`src/rtl/bus_cycle_sequencer.sv`:
```
// bus_cycle_sequencer
//
// Arbitrates the external bus between the instruction-fetch (IF) and load/store (LS) ports.
// It also sequences each granted transfer as one 8 T-state bus cycle. Memory wait states are
// inserted at T6 while stall_ is low. Read data and a one-cycle done pulse are returned to the
// owner of the bus cycle.
//
// Ports:
//   clk, rst_          core clock, asynchronous active-low reset
//   if_req, if_addr    IF read request and address
//   ls_req, ls_we,     LS request, direction (1 = write), address and write data
//   ls_addr, ls_wdata
//   stall_, mem_rdata  memory ready (low = wait) and memory read data
//   t_state, busint,   T-state, bus-cycle-active, direction (1 = read), latched address
//   dtr_, ADDR
//   wdata              latched write data
//   if_gnt, ls_gnt     owner of the current bus cycle
//   if_done, ls_done   one-cycle completion pulse in T7
//   rdata              captured read data
module bus_cycle_sequencer #(
  parameter int unsigned WIDTH = 32
) (
  input  logic             clk,
  input  logic             rst_,
  input  logic             if_req,
  input  logic [WIDTH-1:0] if_addr,
  input  logic             ls_req,
  input  logic             ls_we,
  input  logic [WIDTH-1:0] ls_addr,
  input  logic [WIDTH-1:0] ls_wdata,
  input  logic             stall_,
  input  logic [WIDTH-1:0] mem_rdata,
  output logic [2:0]       t_state,
  output logic             busint,
  output logic             dtr_,
  output logic [WIDTH-1:0] ADDR,
  output logic [WIDTH-1:0] wdata,
  output logic             if_gnt,
  output logic             ls_gnt,
  output logic             if_done,
  output logic             ls_done,
  output logic [WIDTH-1:0] rdata
);

  typedef enum logic [1:0] {StIdle, StCycle, StWait} state_e;

  state_e           state_q, state_d;
  logic [2:0]       t_q, t_d;
  logic             dtr_q, dtr_d;
  logic [WIDTH-1:0] addr_q, addr_d;
  logic [WIDTH-1:0] wdata_q, wdata_d;
  logic [WIDTH-1:0] rdata_q, rdata_d;
  logic             if_gnt_q, if_gnt_d;
  logic             ls_gnt_q, ls_gnt_d;
  logic             if_done_q, if_done_d;
  logic             ls_done_q, ls_done_d;
  logic             last_ls_q, last_ls_d;  // 0 = IF owned the last cycle

  logic at_t7, arb_en, if_eff, ls_eff, pick_if, pick_ls, grant;

  always_comb begin
    // In T7 the current owner's request is ignored so back-to-back cycles always alternate.
    at_t7   = (state_q == StCycle) && (t_q == 3'd7);
    arb_en  = (state_q == StIdle) || at_t7;
    if_eff  = if_req & ~(at_t7 & if_gnt_q);
    ls_eff  = ls_req & ~(at_t7 & ls_gnt_q);
    pick_ls = ls_eff & (~if_eff | ~last_ls_q);
    pick_if = if_eff & ~pick_ls;
    grant   = arb_en & (pick_if | pick_ls);

    state_d   = state_q;
    t_d       = t_q;
    dtr_d     = dtr_q;
    addr_d    = addr_q;
    wdata_d   = wdata_q;
    rdata_d   = rdata_q;
    if_gnt_d  = if_gnt_q;
    ls_gnt_d  = ls_gnt_q;
    if_done_d = 1'b0;
    ls_done_d = 1'b0;
    last_ls_d = last_ls_q;

    unique case (state_q)
      StIdle: ;
      StCycle: begin
        if (t_q == 3'd7) begin
          state_d  = StIdle;
          t_d      = 3'd0;
          if_gnt_d = 1'b0;
          ls_gnt_d = 1'b0;
          dtr_d    = 1'b1;
        end else if (t_q == 3'd6) begin
          if (stall_) begin
            t_d       = 3'd7;
            if_done_d = if_gnt_q;
            ls_done_d = ls_gnt_q;
            if (dtr_q) rdata_d = mem_rdata;
          end else begin
            state_d = StWait;
          end
        end else begin
          t_d = t_q + 3'd1;
        end
      end
      StWait: begin
        if (stall_) begin
          state_d   = StCycle;
          t_d       = 3'd7;
          if_done_d = if_gnt_q;
          ls_done_d = ls_gnt_q;
          if (dtr_q) rdata_d = mem_rdata;
        end
      end
      default: begin
        state_d = StIdle;
        t_d     = 3'd0;
      end
    endcase

    // A grant overrides the return to idle taken in T7.
    if (grant) begin
      state_d   = StCycle;
      t_d       = 3'd0;
      if_gnt_d  = pick_if;
      ls_gnt_d  = pick_ls;
      last_ls_d = pick_ls;
      addr_d    = pick_ls ? ls_addr : if_addr;
      dtr_d     = pick_ls ? ~ls_we : 1'b1;
      if (pick_ls && ls_we) wdata_d = ls_wdata;
    end
  end

  always_ff @(posedge clk or negedge rst_) begin
    if (!rst_) begin
      state_q   <= StIdle;
      t_q       <= 3'd0;
      dtr_q     <= 1'b1;
      addr_q    <= '0;
      wdata_q   <= '0;
      rdata_q   <= '0;
      if_gnt_q  <= 1'b0;
      ls_gnt_q  <= 1'b0;
      if_done_q <= 1'b0;
      ls_done_q <= 1'b0;
      last_ls_q <= 1'b0;
    end else begin
      state_q   <= state_d;
      t_q       <= t_d;
      dtr_q     <= dtr_d;
      addr_q    <= addr_d;
      wdata_q   <= wdata_d;
      rdata_q   <= rdata_d;
      if_gnt_q  <= if_gnt_d;
      ls_gnt_q  <= ls_gnt_d;
      if_done_q <= if_done_d;
      ls_done_q <= ls_done_d;
      last_ls_q <= last_ls_d;
    end
  end

  assign t_state = t_q;
  assign busint  = (state_q != StIdle);
  assign dtr_    = dtr_q;
  assign ADDR    = addr_q;
  assign wdata   = wdata_q;
  assign rdata   = rdata_q;
  assign if_gnt  = if_gnt_q;
  assign ls_gnt  = ls_gnt_q;
  assign if_done = if_done_q;
  assign ls_done = ls_done_q;

endmodule

```
`config.mk`:
```
export PLATFORM = asap7
export DESIGN_NAME = bus_cycle_sequencer
export DESIGN_NICKNAME = d
export VERILOG_FILES = /design/src/rtl/bus_cycle_sequencer.sv
export SDC_FILE = /design/constraint.sdc
export NUM_CORES = 1
export LEC_CHECK = 0
export ABC_AREA = 1
export BUFFER_PORTS_ARGS = -buffer_cell BUFx2_ASAP7_75t_R
export CAP_MARGIN = 15
export CORE_MARGIN = 0.5
export CORE_UTILIZATION = 47
export CORNER = TC
export DETAILED_ROUTE_END_ITERATION = 8
export PLACE_DENSITY = 0.77
export SYNTH_ARGS = -nofsm -noshare
export SYNTH_HDL_FRONTEND = slang
export SYNTH_SLANG_ARGS = --single-unit
```
`constraint.sdc`:
```
# times in ps, capacitances in fF
create_clock -name clk -period 280 [get_ports clk]
set_input_delay 28 -clock clk [delete_from_list [all_inputs] [get_ports clk]]
set_output_delay 28 -clock clk [all_outputs]
set_load 2 [all_outputs]
```
Word-level counts from Yosys, hierarchy flattened
Index checks and enable logic that the tools add are counted.
- input port bits: 134
- register bits: 107
- word-level logic and storage cells: 82
- reduce and logical (&&, ||, !) cells: 12
- bitwise operators: 15
- mux-type cells: 33
- add/subtract/negate cells: 1
- equal/unequal tests: 10
- operator list (operator ; number):
    $mux W32 ; 5
    $pmux W32 S2 ; 1
    $mux W1 ; 14
    $mux W3 ; 4
    $mux W2 ; 5
    $pmux W3 S3 ; 1
    $reduce_bool A2 Y1 ; 4
    $and A1 B1 Y1 ; 7
    $eq A3 B3 Y1 const B ; 2
    $not A1 Y1 ; 6
    $pmux W2 S3 ; 1
    $ne A2 B2 Y1 const B ; 2
    $ne A4 B2 Y1 const B ; 1
    $ne A4 B3 Y1 const B ; 1
    $pmux W1 S2 ; 2
    $reduce_and A2 Y1 ; 2
    $reduce_and A4 Y1 ; 1
    $add A3 B1 Y3 const B ; 1
    $ne A3 B3 Y1 const B ; 1
    $reduce_and A3 Y1 ; 1
    $eq A2 B1 Y1 const B ; 1
    $eq A2 B2 Y1 const B ; 1
    $logic_and A1 B1 Y1 ; 2
    $logic_not A2 Y1 ; 1
    3 further kinds ; 4

Longest topological paths before layout
Gate-level depths: netlist (run 1).
- depth in word-level cells: 14
- mapped depth: 10

Least setup slack after synthesis (run 1)
OpenSTA, ideal clock, no wires.
- path type: register -> register
- from: register t_q[2], in the netlist t_state[2]
- to: register addr_q[19], in the netlist ADDR[19]
- path buffers: 2
- arrival time: 291.5 ps
- cell stages (with the launch flop): 10
- path slack: -38.3 ps
- library setup time: 26.8 ps
- cell sequence: DFFASRHQNx1 NOR2x1 NAND2x2 NOR2x2 NOR2x1 AOI21x1 BUFx3 BUFx3 OAI21x1 OAI22x1
- longest elaborated chain between the ends: 12
- elaborated cells on any way between the ends: 17
- those cells by class: eq/ne (1); mux (1); bitwise (13); reduce/logical (2)
- ends and longest elaborated chain (what ; RTL line ; text):
    start, declared ; 48 ; logic [2:0] t_q, t_d;
    start signal, assigned ; 148 ; t_q <= t_d;
    $eq A3 B3 Y1 * ; 63 ; at_t7 = (state_q == StCycle) && (t_q == 3'd7);
    $logic_and A1 B1 Y1 * ; 63 ;
    $and A1 B1 Y1 ; 65 ; if_eff = if_req & ~(at_t7 & if_gnt_q);
    $not A1 Y1 ; 65 ;
    $and A1 B1 Y1 ; 65 ;
    $not A1 Y1 ; 67 ; pick_ls = ls_eff & (~if_eff | ~last_ls_q);
    $or A1 B1 Y1 ; 67 ;
    $and A1 B1 Y1 ; 67 ;
    $not A1 Y1 ; 68 ; pick_if = if_eff & ~pick_ls;
    $and A1 B1 Y1 ; 68 ;
    $or A1 B1 Y1 ; 69 ; grant = arb_en & (pick_if | pick_ls);
    $and A1 B1 Y1 ; 69 ;
    end signal, assigned ; 150 ; addr_q <= addr_d;
    end, declared ; 50 ; logic [WIDTH-1:0] addr_q, addr_d;
Every way passes the cells marked *; elsewhere a longest branch is shown, timed or not.
A chain may end at the register's enable or synchronous reset.

Worst setup path after layout (run 1)
- from: register state_q[1]
- to: register addr_q[20], in the netlist ADDR[20]
- longest elaborated chain between the ends: 12
- elaborated cells on any way between the ends: 18
- those cells by class: eq/ne (1); mux (1); bitwise (13); reduce/logical (3)
- ends and longest elaborated chain (what ; RTL line ; text):
    start, declared ; 47 ; state_e state_q, state_d;
    start signal, assigned ; 135 ; state_q <= StIdle;
    start signal, assigned ; 147 ; state_q <= state_d;
    $eq A2 B1 Y1 ; 63 ;
    $logic_and A1 B1 Y1 ; 63 ;
    $and A1 B1 Y1 ; 65 ;
    $not A1 Y1 ; 65 ;
    $and A1 B1 Y1 ; 65 ;
    $not A1 Y1 ; 67 ;
    $or A1 B1 Y1 ; 67 ;
    $and A1 B1 Y1 ; 67 ;
    $not A1 Y1 ; 68 ;
    $and A1 B1 Y1 ; 68 ;
    $or A1 B1 Y1 ; 69 ;
    $and A1 B1 Y1 ; 69 ;
Several ways; a longest one is shown, not always the timed one.

==> results.txt, run 1 <==
Status: complete, but fails checks
Violated checks: setup timing
Synthesis-stage register bit count: 107
Gpl congestion: 0.573
Hpwl dp: 1360 um
Warnings from Yosys: 1
Remaining Overflow, GRT: 0
Final worst setup slack: -29.8 ps
Multi-input gate area: 40.4 um2
Synthesized area: 88.0 um2
Max-slew headroom: 0.634
Die Y-Extent: 14.7 um
Clock Skew: 4.68 ps
Vias/cell: 6.04
CTS buffer count: 9
Sink Count: 107
Final Hold Fails: 0
VDD IR max: 0.00655 V
GRT Total Usage: 0.129
Register area: 40.6 um2
IO Pins: 239
Post-route ant nets: 0
Setup TNS: -1275 ps
Initial DRC Count: 156
Die W: 14.7 um
H-tree Lvls: 3
Core area: 184 um2
WL/cell: 1.86 um
RR Endpoint: ADDR[20]
Top post-synthesis cells by count: INVx1 (111), DFFASRHQNx1 (107), NOR2x1 (72)
Max Cap Viol: 0
Setup Viol. Count Final: 101
Clock Latency Late Sink: 67 ps
Worst reg-to-reg path cell count: 9
Buffers on Ports: 238
Crit start category: flop
Post-synthesis compound-gate area fraction: 0.198
Antenna Cells: 0
Simple-gate area share of the yosys netlist: 0.247
Setup WS pre-CTS: -27.2 ps
Worst Path Max Fanout: 32
Most common cell in the netlist: INVx1
Netlist cell types: 28
DR pass1 iterations: 3
Syn_area_per_cell: 0.156 um2
RR Startpoint: state_q[1]
Asr flop ratio synth: 1.00
Nets@finish: 1,364
Fin util: 0.786
CP Data Arrival Time: 357 ps
Initial Utilization: 0.479
CP Capture Type: flop
WL final: 2490 um
Worst-Margin Slew: 117 ps
Crit path kind: reg2reg
Vias in the first global route: 7,497
DRC errors left: 0
Mapped Cells: 564
Max-slew violation total from the final report: 0
Unrepaired setup endpoints after global routing: true
Ratio of cells with drive above 1 in the final layout: 0.554
Final period util: 1.11
R2r setup slk: -30 ps
Clock-pin slew on the worst setup and hold paths: 32 ps
Max Fclk: 3230 MHz
CTS root buffer: BUFx4
P_leak: 109 nW
CTS tree: done
Largest net degree at the start of global routing: 40
Primary FF master, synth: DFFASRHQNx1
Post-synth top area share: 0.461
Largest area contributor in the netlist: DFFASRHQNx1
DR vias: 8,070
Adder-cell share of the synthesized area: 0
Clk buf depth: 2
WP data required: 327 ps
Largest cells by area after synthesis: DFFASRHQNx1 (46%), OAI21x1 (9.4%), NAND3x2 (8.9%)
# rows: 50
Power per cell area: 20,000 nW/um2
Area Overhead vs Synth: 64.0%
Die area: 216 um2
Worst min path class: in2async
Post-synthesis sequential area ratio: 0.461
Fill count: 760
XOR/XNOR share of the synthesized area: 0
First-pass GRT wire length: 3490 um
Minimum clock period: 310 ps
Main combinational cell family by area after synthesis: simple AND/OR/NAND/NOR gates
## worst max-delay path, stage by stage, from the launching register on
cell	delay, ps
DFFASRHQNx1	74
NAND2x2	28
INVx3	13
NAND2x2	14
OAI21x1	15
BUFx3	24
AOI21x1	25
BUFx10	39
OAI21x1	20
OAI22x1	17
## registers in the layout, summed over array words and instances (netlist names)
register,flops
if_done,1
ls_gnt,1
ADDR,32
dtr_,1
t_state,3
if_gnt,1
last_ls_q,1
rdata,32
state_q,2
wdata,32
ls_done,1
## cell usage in the layout (no fill, tap or decap), drive strengths merged
cell / n
AND2: 6
AO21: 38
AO32: 1
AOI21: 4
AOI22: 1
BUF: 592
CKINVDC: 1
DFFASRHQN: 107
INV: 118
NAND2: 43
NAND3: 33
NOR2: 74
NOR3: 1
OA21: 3
OA211: 1
OAI21: 71
OAI22: 32
OR3: 2
TIEHI: 107
## routing by layer
metal,GRT usage,wire (um)
M2,0.273,747
M3,0.280,1300
M4,0.0291,283
M5,0.0442,151
M6,0,0
M7,0,0
## stage by stage
step           total power [mW]  hold WS, ps  area (um2)  std cells
2_1_floorplan              1.90         1.33        93.0        670
3_3_place_gp               2.33         37.9         116       1023
3_5_place_dp               2.35         37.8         116       1023
4_1_cts                    2.83        -25.7         140       1282
5_1_grt                    2.98         3.01         144       1335
6_report                   2.89         4.60         144       1335
## worst max path at each step
| stage | startpoint | endpoint | slack, ps | depth (start not counted) |
|---|---|---|---|---|
| 2_1_floorplan | t_state[2] | wdata[10] | -37 | 9 |
| 3_3_place_gp | t_state[2] | dtr_ | -20 | 8 |
| 3_5_place_dp | t_state[2] | dtr_ | -27 | 8 |
| 4_1_cts | t_state[1] | wdata[31] | -15 | 10 |
| 5_1_grt | state_q[1] | ADDR[20] | -33 | 9 |
| 6_report | state_q[1] | ADDR[20] | -30 | 9 |
## logic make-up (layout without fill, tap and decap cells)
| logic type | after synthesis | in the layout |
|---|---|---|
| buffers and inverters | 147 | 711 |
| AND/OR/NAND/NOR | 158 | 159 |
| other | 1 | 107 |
| AO/OA/AOI/OAI | 151 | 151 |
| flip-flops | 107 | 107 |
## area by class of cell
class | count | share of cell area
flip-flops and latches | 107 | 0.281
repair buffers | 581 | 0.339
clock buffers | 11 | 0.00808
multi-input cells | 310 | 0.280
inverters | 114 | 0.0352
tie cells | 107 | 0.0324
clock inverters | 5 | 0.00445
well taps | 100 | 0.0202
## power breakdown
part,total [mW],switching [mW],internal (mW)
sequential,0.924,0.146,0.778
clock,0.240,0.157,0.0830
combinational,1.72,0.886,0.838
## repair_timing
item                                   4_1_cts  5_1_grt
gates resized for setup                     34       19
cloned                                      10        6
pin swaps                                   15       16
setup buffers                               18        4
endpoints found under the hold margin      121       24
setup endpoints to repair                  101      104
hold buffers                               215       46
No activity file was read; power rests on OpenSTA's default activity.
==> run 2: changes to the inputs <==
--- a/config.mk
+++ b/config.mk
@@ -13,6 +13,7 @@
 export CORNER = TC
 export DETAILED_ROUTE_END_ITERATION = 8
 export PLACE_DENSITY = 0.77
+export RECOVER_POWER = 50
 export SYNTH_ARGS = -nofsm -noshare
 export SYNTH_HDL_FRONTEND = slang
 export SYNTH_SLANG_ARGS = --single-unit
==> run 2 against run 1 <==
Compared with the run above:
- the run still ends with setup timing unresolved
- utilization down 0.064 points
- clock-buffer cell count unchanged
- sequential share of layout area about the same
- clock power about the same
- routed wire length about the same
- flip-flop and latch count unchanged
- hold slack better by 3.1 ps
- critical path depth unchanged
- global-route usage unchanged
- die area unchanged
- clock skew about the same
- critical path type unchanged
==> results.txt, run 2 (synthesized netlist as in run 1, its figures left out) <==
CP Data Arrival Time: 360 ps
Core area: 184 um2
Final period util: 1.12
Clock-pin slew on the worst setup and hold paths: 34 ps
Max-slew headroom: 0.440
Worst reg-to-reg path cell count: 9
Worst Path Max Fanout: 32
Vias/cell: 6.05
RR Endpoint: ADDR[20]
# rows: 50
DR vias: 8,075
Hold WS: 7.69 ps
Cell Count Post-Placement: 1,023
DRC errors left: 0
Most common cell after layout, fill and taps aside: BUFx2
Die Y-Extent: 14.7 um
CTS tree: done
Fin util: 0.785
DR pass1 iterations: 3
Setup WS pre-CTS: -27.2 ps
Worst-Margin Slew: 179 ps
P_leak: 108 nW
Largest net degree at the start of global routing: 40
Violated checks: setup timing
Multi-input gate area: 40.4 um2
Commonest non-fill, non-tap cells in the layout: BUFx2 (502), INVx1 (109), DFFASRHQNx1 (107), TIEHIx1 (107), OAI21x1 (71)
M4 WL post-DR: 290 um
CTS buffer count: 9
WP data required: 327 ps
VDD IR max: 0.00656 V
Crit start category: flop
Die W: 14.7 um
WL final: 2480 um
Initial DRC Count: 164
Final Hold Fails: 0
Antenna Cells: 0
CTS root buffer: BUFx4
Minimum clock period: 313 ps
CP Capture Type: flop
Clock Skew: 4.63 ps
Clock Latency Late Sink: 67 ps
Setup Viol. Count Final: 100
Gpl congestion: 0.573
Hold EP: wdata[1]
Final worst setup slack: -32.8 ps
Hpwl dp: 1360 um
Max Fclk: 3200 MHz
Sink Count: 107
H-tree Lvls: 3
Die area: 216 um2
IO Pins: 239
Power per cell area: 20,000 nW/um2
Status: complete, but fails checks
Max-slew violation total from the final report: 0
GRT Total Usage: 0.129
Max Cap Viol: 0
Remaining Overflow, GRT: 0
Initial Utilization: 0.479
Beginning of the worst hold path: ls_wdata[1]
RR Startpoint: state_q[1]
Post-route ant nets: 0
Worst min path class: in2reg
Vias in the first global route: 7,497
First-pass GRT wire length: 3490 um
Final std cells w/o fill: 1,335
Nets@finish: 1,364
Area Overhead vs Synth: 63.8%
Crit path kind: reg2reg
Crit path largest cell delay: 74 ps
Register area: 40.6 um2
Ratio of cells with drive above 1 in the final layout: 0.554
WL/cell: 1.86 um
R2r setup slk: -33 ps
Clk buf depth: 2
Setup TNS: -1333 ps
Unrepaired setup endpoints after global routing: true
Buffers on Ports: 238
Fill count: 762
CP Cell Sequence: NAND2x2 > INVx3 > NAND2x2 > OAI21x1 > BUFx3 > AOI21x1 > BUFx10 > OAI21x1 > OAI22x1
M2 wire length: 738 um
CP max stage cell: DFFASRHQNx1
Hold path cells: 5
Wire length on M3: 1300 um
## run 2: cell types whose count changed in the layout (fill, tap and decap cells not counted)
cell | before | now
BUFx2 | 498 | 502
BUFx3 | 36 | 33
BUFx6f | 25 | 24
## run 2: what timing repair did
item | 4_1_cts | 5_1_grt
endpoints found under the setup margin | 101 | 104
pin swaps | 15 | 16
hold endpoints to repair | 121 | 24
cloned | 10 | 6
resized for setup | 34 | 19
hold buffers | 215 | 46
setup buffers | 18 | 4
## run 2: routing by layer
metal,part of all wire,track usage,vias up
M7,0,0,-
M5,0.060,0.0442,0
M4,0.12,0.0291,177
M3,0.52,0.280,669
M6,0,0,0
M1,-,-,2967
M2,0.30,0.273,4262
## run 2: worst max path at each step
stage,start,endpoint
finish,state_q[1],ADDR[20]
global route,state_q[1],ADDR[20]
CTS,t_state[1],wdata[31]
detailed placement,t_state[2],dtr_
global placement,t_state[2],dtr_
floorplan,t_state[2],wdata[10]
## run 2: layout make-up
class | count | area share
timing repair buffer | 581 | 0.338
sequential | 107 | 0.281
inverter | 114 | 0.0352
clock buffer | 11 | 0.00809
tap | 100 | 0.0202
multi-input combinational | 310 | 0.280
clock inverter | 5 | 0.00445
tie | 107 | 0.0325
## run 2: worst max-delay path, delay by kind of cell, from the launching register on
family / cells / cell delay (ps)
DFF: 1 / 74
buffers and inverters: 3 / 74
and+or+nand+nor: 2 / 43
AOI/OAI and AO/OA: 4 / 78
## run 2: power breakdown
part | total, mW | internal [mW] | switching [mW]
combinational | 1.72 | 0.838 | 0.885
clock | 0.240 | 0.0830 | 0.157
sequential | 0.924 | 0.778 | 0.146
total | 2.89 | 1.70 | 1.19
## run 2: metrics by stage
stage / total power [mW] / instance area, um2
after floorplan: 1.90 / 93.0
after global placement: 2.33 / 116
after detailed placement: 2.35 / 116
after CTS: 2.83 / 140
after global routing: 2.98 / 144
final: 2.89 / 144
==> run 3: changes to the inputs <==
--- a/config.mk
+++ b/config.mk
@@ -5,12 +5,12 @@
 export SDC_FILE = /design/constraint.sdc
 export NUM_CORES = 1
 export LEC_CHECK = 0
-export ABC_AREA = 1
 export BUFFER_PORTS_ARGS = -buffer_cell BUFx2_ASAP7_75t_R
 export CAP_MARGIN = 15
 export CORE_MARGIN = 0.5
-export CORE_UTILIZATION = 47
+export CORE_UTILIZATION = 46
 export CORNER = TC
+export CTS_BUF_LIST = BUFx8_ASAP7_75t_R BUFx16f_ASAP7_75t_R
 export DETAILED_ROUTE_END_ITERATION = 8
 export PLACE_DENSITY = 0.77
 export RECOVER_POWER = 50
==> run 3 against run 2 <==
Compared with the run above:
- the run still ends with setup timing unresolved
- clock skew decreased by 1.4 ps
- die area decreased by 7.2%
- critical path type unchanged
- cell count is 19% lower
- critical path depth fell by 2
- global-route usage shrank 1.9 points
- clock-buffer cell count down 1
- design area decreased by 21%
- synthesized cell count shrank 0.18%
==> results.txt, run 3 <==
CP Capture Type: flop
Synthesis-stage register bit count: 107
Ratio of cells with drive above 1 in the final layout: 0.523
Post-synth top area share: 0.510
CTS root buffer: BUFx8
Most common cell in the netlist: INVx1
CP Cell Sequence: BUFx3 > OR2x2 > OR4x1 > AO211x2 > BUFx12f > NAND2x1 > OA21x2
Wire length on M3: 892 um
Antenna Cells: 0
Max Fclk: 3440 MHz
Crit start category: flop
WL final: 1880 um
Largest area contributor in the netlist: DFFASRHQNx1
Unrepaired setup endpoints after global routing: true
Core area: 169 um2
Post-route ant nets: 0
Worst min path class: in2reg
Mapped Cells: 563
P_leak: 89.0 nW
Syn_area_per_cell: 0.141 um2
M4 WL post-DR: 267 um
Crit path kind: reg2reg
Initial DRC Count: 196
Clock Skew: 3.27 ps
Most common cell after layout, fill and taps aside: BUFx2
Crit path largest cell delay: 62 ps
DRC errors left: 0
Clock Latency Late Sink: 55 ps
Warnings from Yosys: 1
Max-slew violation total from the final report: 0
Gpl congestion: 0.572
Post-synthesis sequential area ratio: 0.510
Netlist cell types: 29
Power per cell area: 22,200 nW/um2
Worst-Margin Slew: 205 ps
Initial Utilization: 0.469
IO Pins: 239
Synthesized area: 79.5 um2
Largest cells by area after synthesis: DFFASRHQNx1 (51%), OA21x2 (8.9%), NAND2x1 (7.4%)
Die area: 200 um2
GRT Total Usage: 0.109
CTS tree: done
Minimum clock period: 290 ps
First-pass GRT wire length: 2810 um
M2 wire length: 633 um
Worst Path Max Fanout: 14
# rows: 48
CP Data Arrival Time: 329 ps
Buffers on Ports: 238
VDD IR max: 0.00532 V
Primary FF master, synth: DFFASRHQNx1
Setup Viol. Count Final: 98
DR pass1 iterations: 4
CP max stage cell: DFFASRHQNx1
Die W: 14.1 um
Status: complete, but fails checks
Hpwl dp: 1340 um
WL/cell: 1.75 um
Vias in the first global route: 6,261
Die Y-Extent: 14.1 um
Commonest non-fill, non-tap cells in the layout: BUFx2 (276), DFFASRHQNx1 (107), TIEHIx1 (107), INVx1 (107), OA21x2 (69)
Clock-pin slew on the worst setup and hold paths: 19 ps
Remaining Overflow, GRT: 0
Fin util: 0.676
Setup TNS: -657 ps
Vias/cell: 6.23
H-tree Lvls: 3
WP data required: 318 ps
Violated checks: setup timing
Final period util: 1.04
DR vias: 6,696
Final worst setup slack: -10.4 ps
Largest net degree at the start of global routing: 43
Asr flop ratio synth: 1.00
Nets@finish: 1,108
Final Hold Fails: 0
Max Cap Viol: 0
Area Overhead vs Synth: 44.0%
Top post-synthesis cells by count: INVx1 (108), DFFASRHQNx1 (107), OA21x2 (69)
CTS buffer count: 9
Clk buf depth: 2
Sink Count: 107
Max-slew headroom: 0.359
## run 3: changes by cell type after synthesis, moves of 27 or more
cell and delta:
OAI21x1 -67, NAND3x2 -27, AND3x1 +31, OA211x2 +34
NAND2x2 -30, NAND2x1 +55, OA21x2 +66, NOR2x1 -70
OAI22x1 -31
## run 3: cell families after synthesis
group / after synthesis / share of synthesized area
compound gates: 190 / 0.250
buf+inv: 151 / 0.109
simple gates: 113 / 0.128
flops: 107 / 0.510
xor+xnor: 1 / 0.00202
other cells: 1 / 0.000550
## run 3: worst paths after layout
check	cells past startpoint	slack [ps]	endpoint	start
worst max-delay path	7	-10	rdata[4]	t_state[2]
worst min-delay path	3	4	wdata[2]	ls_wdata[2]
worst max register to register	7	-10	rdata[4]	t_state[2]
worst min register to register	1	68	ls_done	ls_gnt
max in group asynchronous	3	112	ADDR[22]	rst_
min in group asynchronous	2	25	wdata[22]	rst_
## run 3: worst max-delay path, delay by kind of cell, from the launching register on
kind	cells	cell delay, ps
flops	1	62
compound gates	2	68
simple gates	3	80
buf+inv	2	57
## run 3: final cells by class
type                            instances  area (um2)
Multi-Input combinational cell        304        31.1
Tie cell                              107        4.68
Clock inverter                          6       0.481
Tap cell                               96        2.80
Clock buffer                           10        1.75
Inverter                              108        4.74
Fill cell                             874        54.9
Timing Repair Buffer                  337        28.4
Sequential cell                       107        40.6
## run 3: per-layer routing
metal | up-vias | share of wire | global-route usage
M1 | 2526 | - | -
M2 | 3519 | 0.34 | 0.252
M3 | 534 | 0.47 | 0.209
M4 | 117 | 0.14 | 0.0391
M5 | 0 | 0.047 | 0.0416
M6 | 0 | 0 | 0
M7 | - | 0 | 0
## run 3: power by group
group          switching (mW)  leakage, nW  total, mW  internal (mW)
Clock                   0.156         2.92      0.287          0.131
Combinational           0.612         66.7       1.35          0.739
Sequential              0.140         19.4      0.902          0.762
## run 3: what timing repair did
action | CTS | global route
hold buffers | 35 | 0
cloned | 0 | 13
setup buffers | 0 | 10
pin swaps | 4 | 7
resized for setup | 2 | 56
endpoints found under the setup margin | 97 | 97
hold endpoints to repair | 72 | 0
## run 3: per-stage QoR
stage	hold WS [ps]	power, mW	area [um2]	cells	worst slack (ps)
floorplan	1.33	1.77	85.0	669	-46.6
global placement	51.4	2.10	105	1001	-2.77
detailed placement	52.0	2.12	105	1001	-5.54
CTS	1.78	2.41	110	1052	-9.95
global route	1.47	2.63	114	1075	-18.8
finish	4.24	2.54	114	1075	-10.4
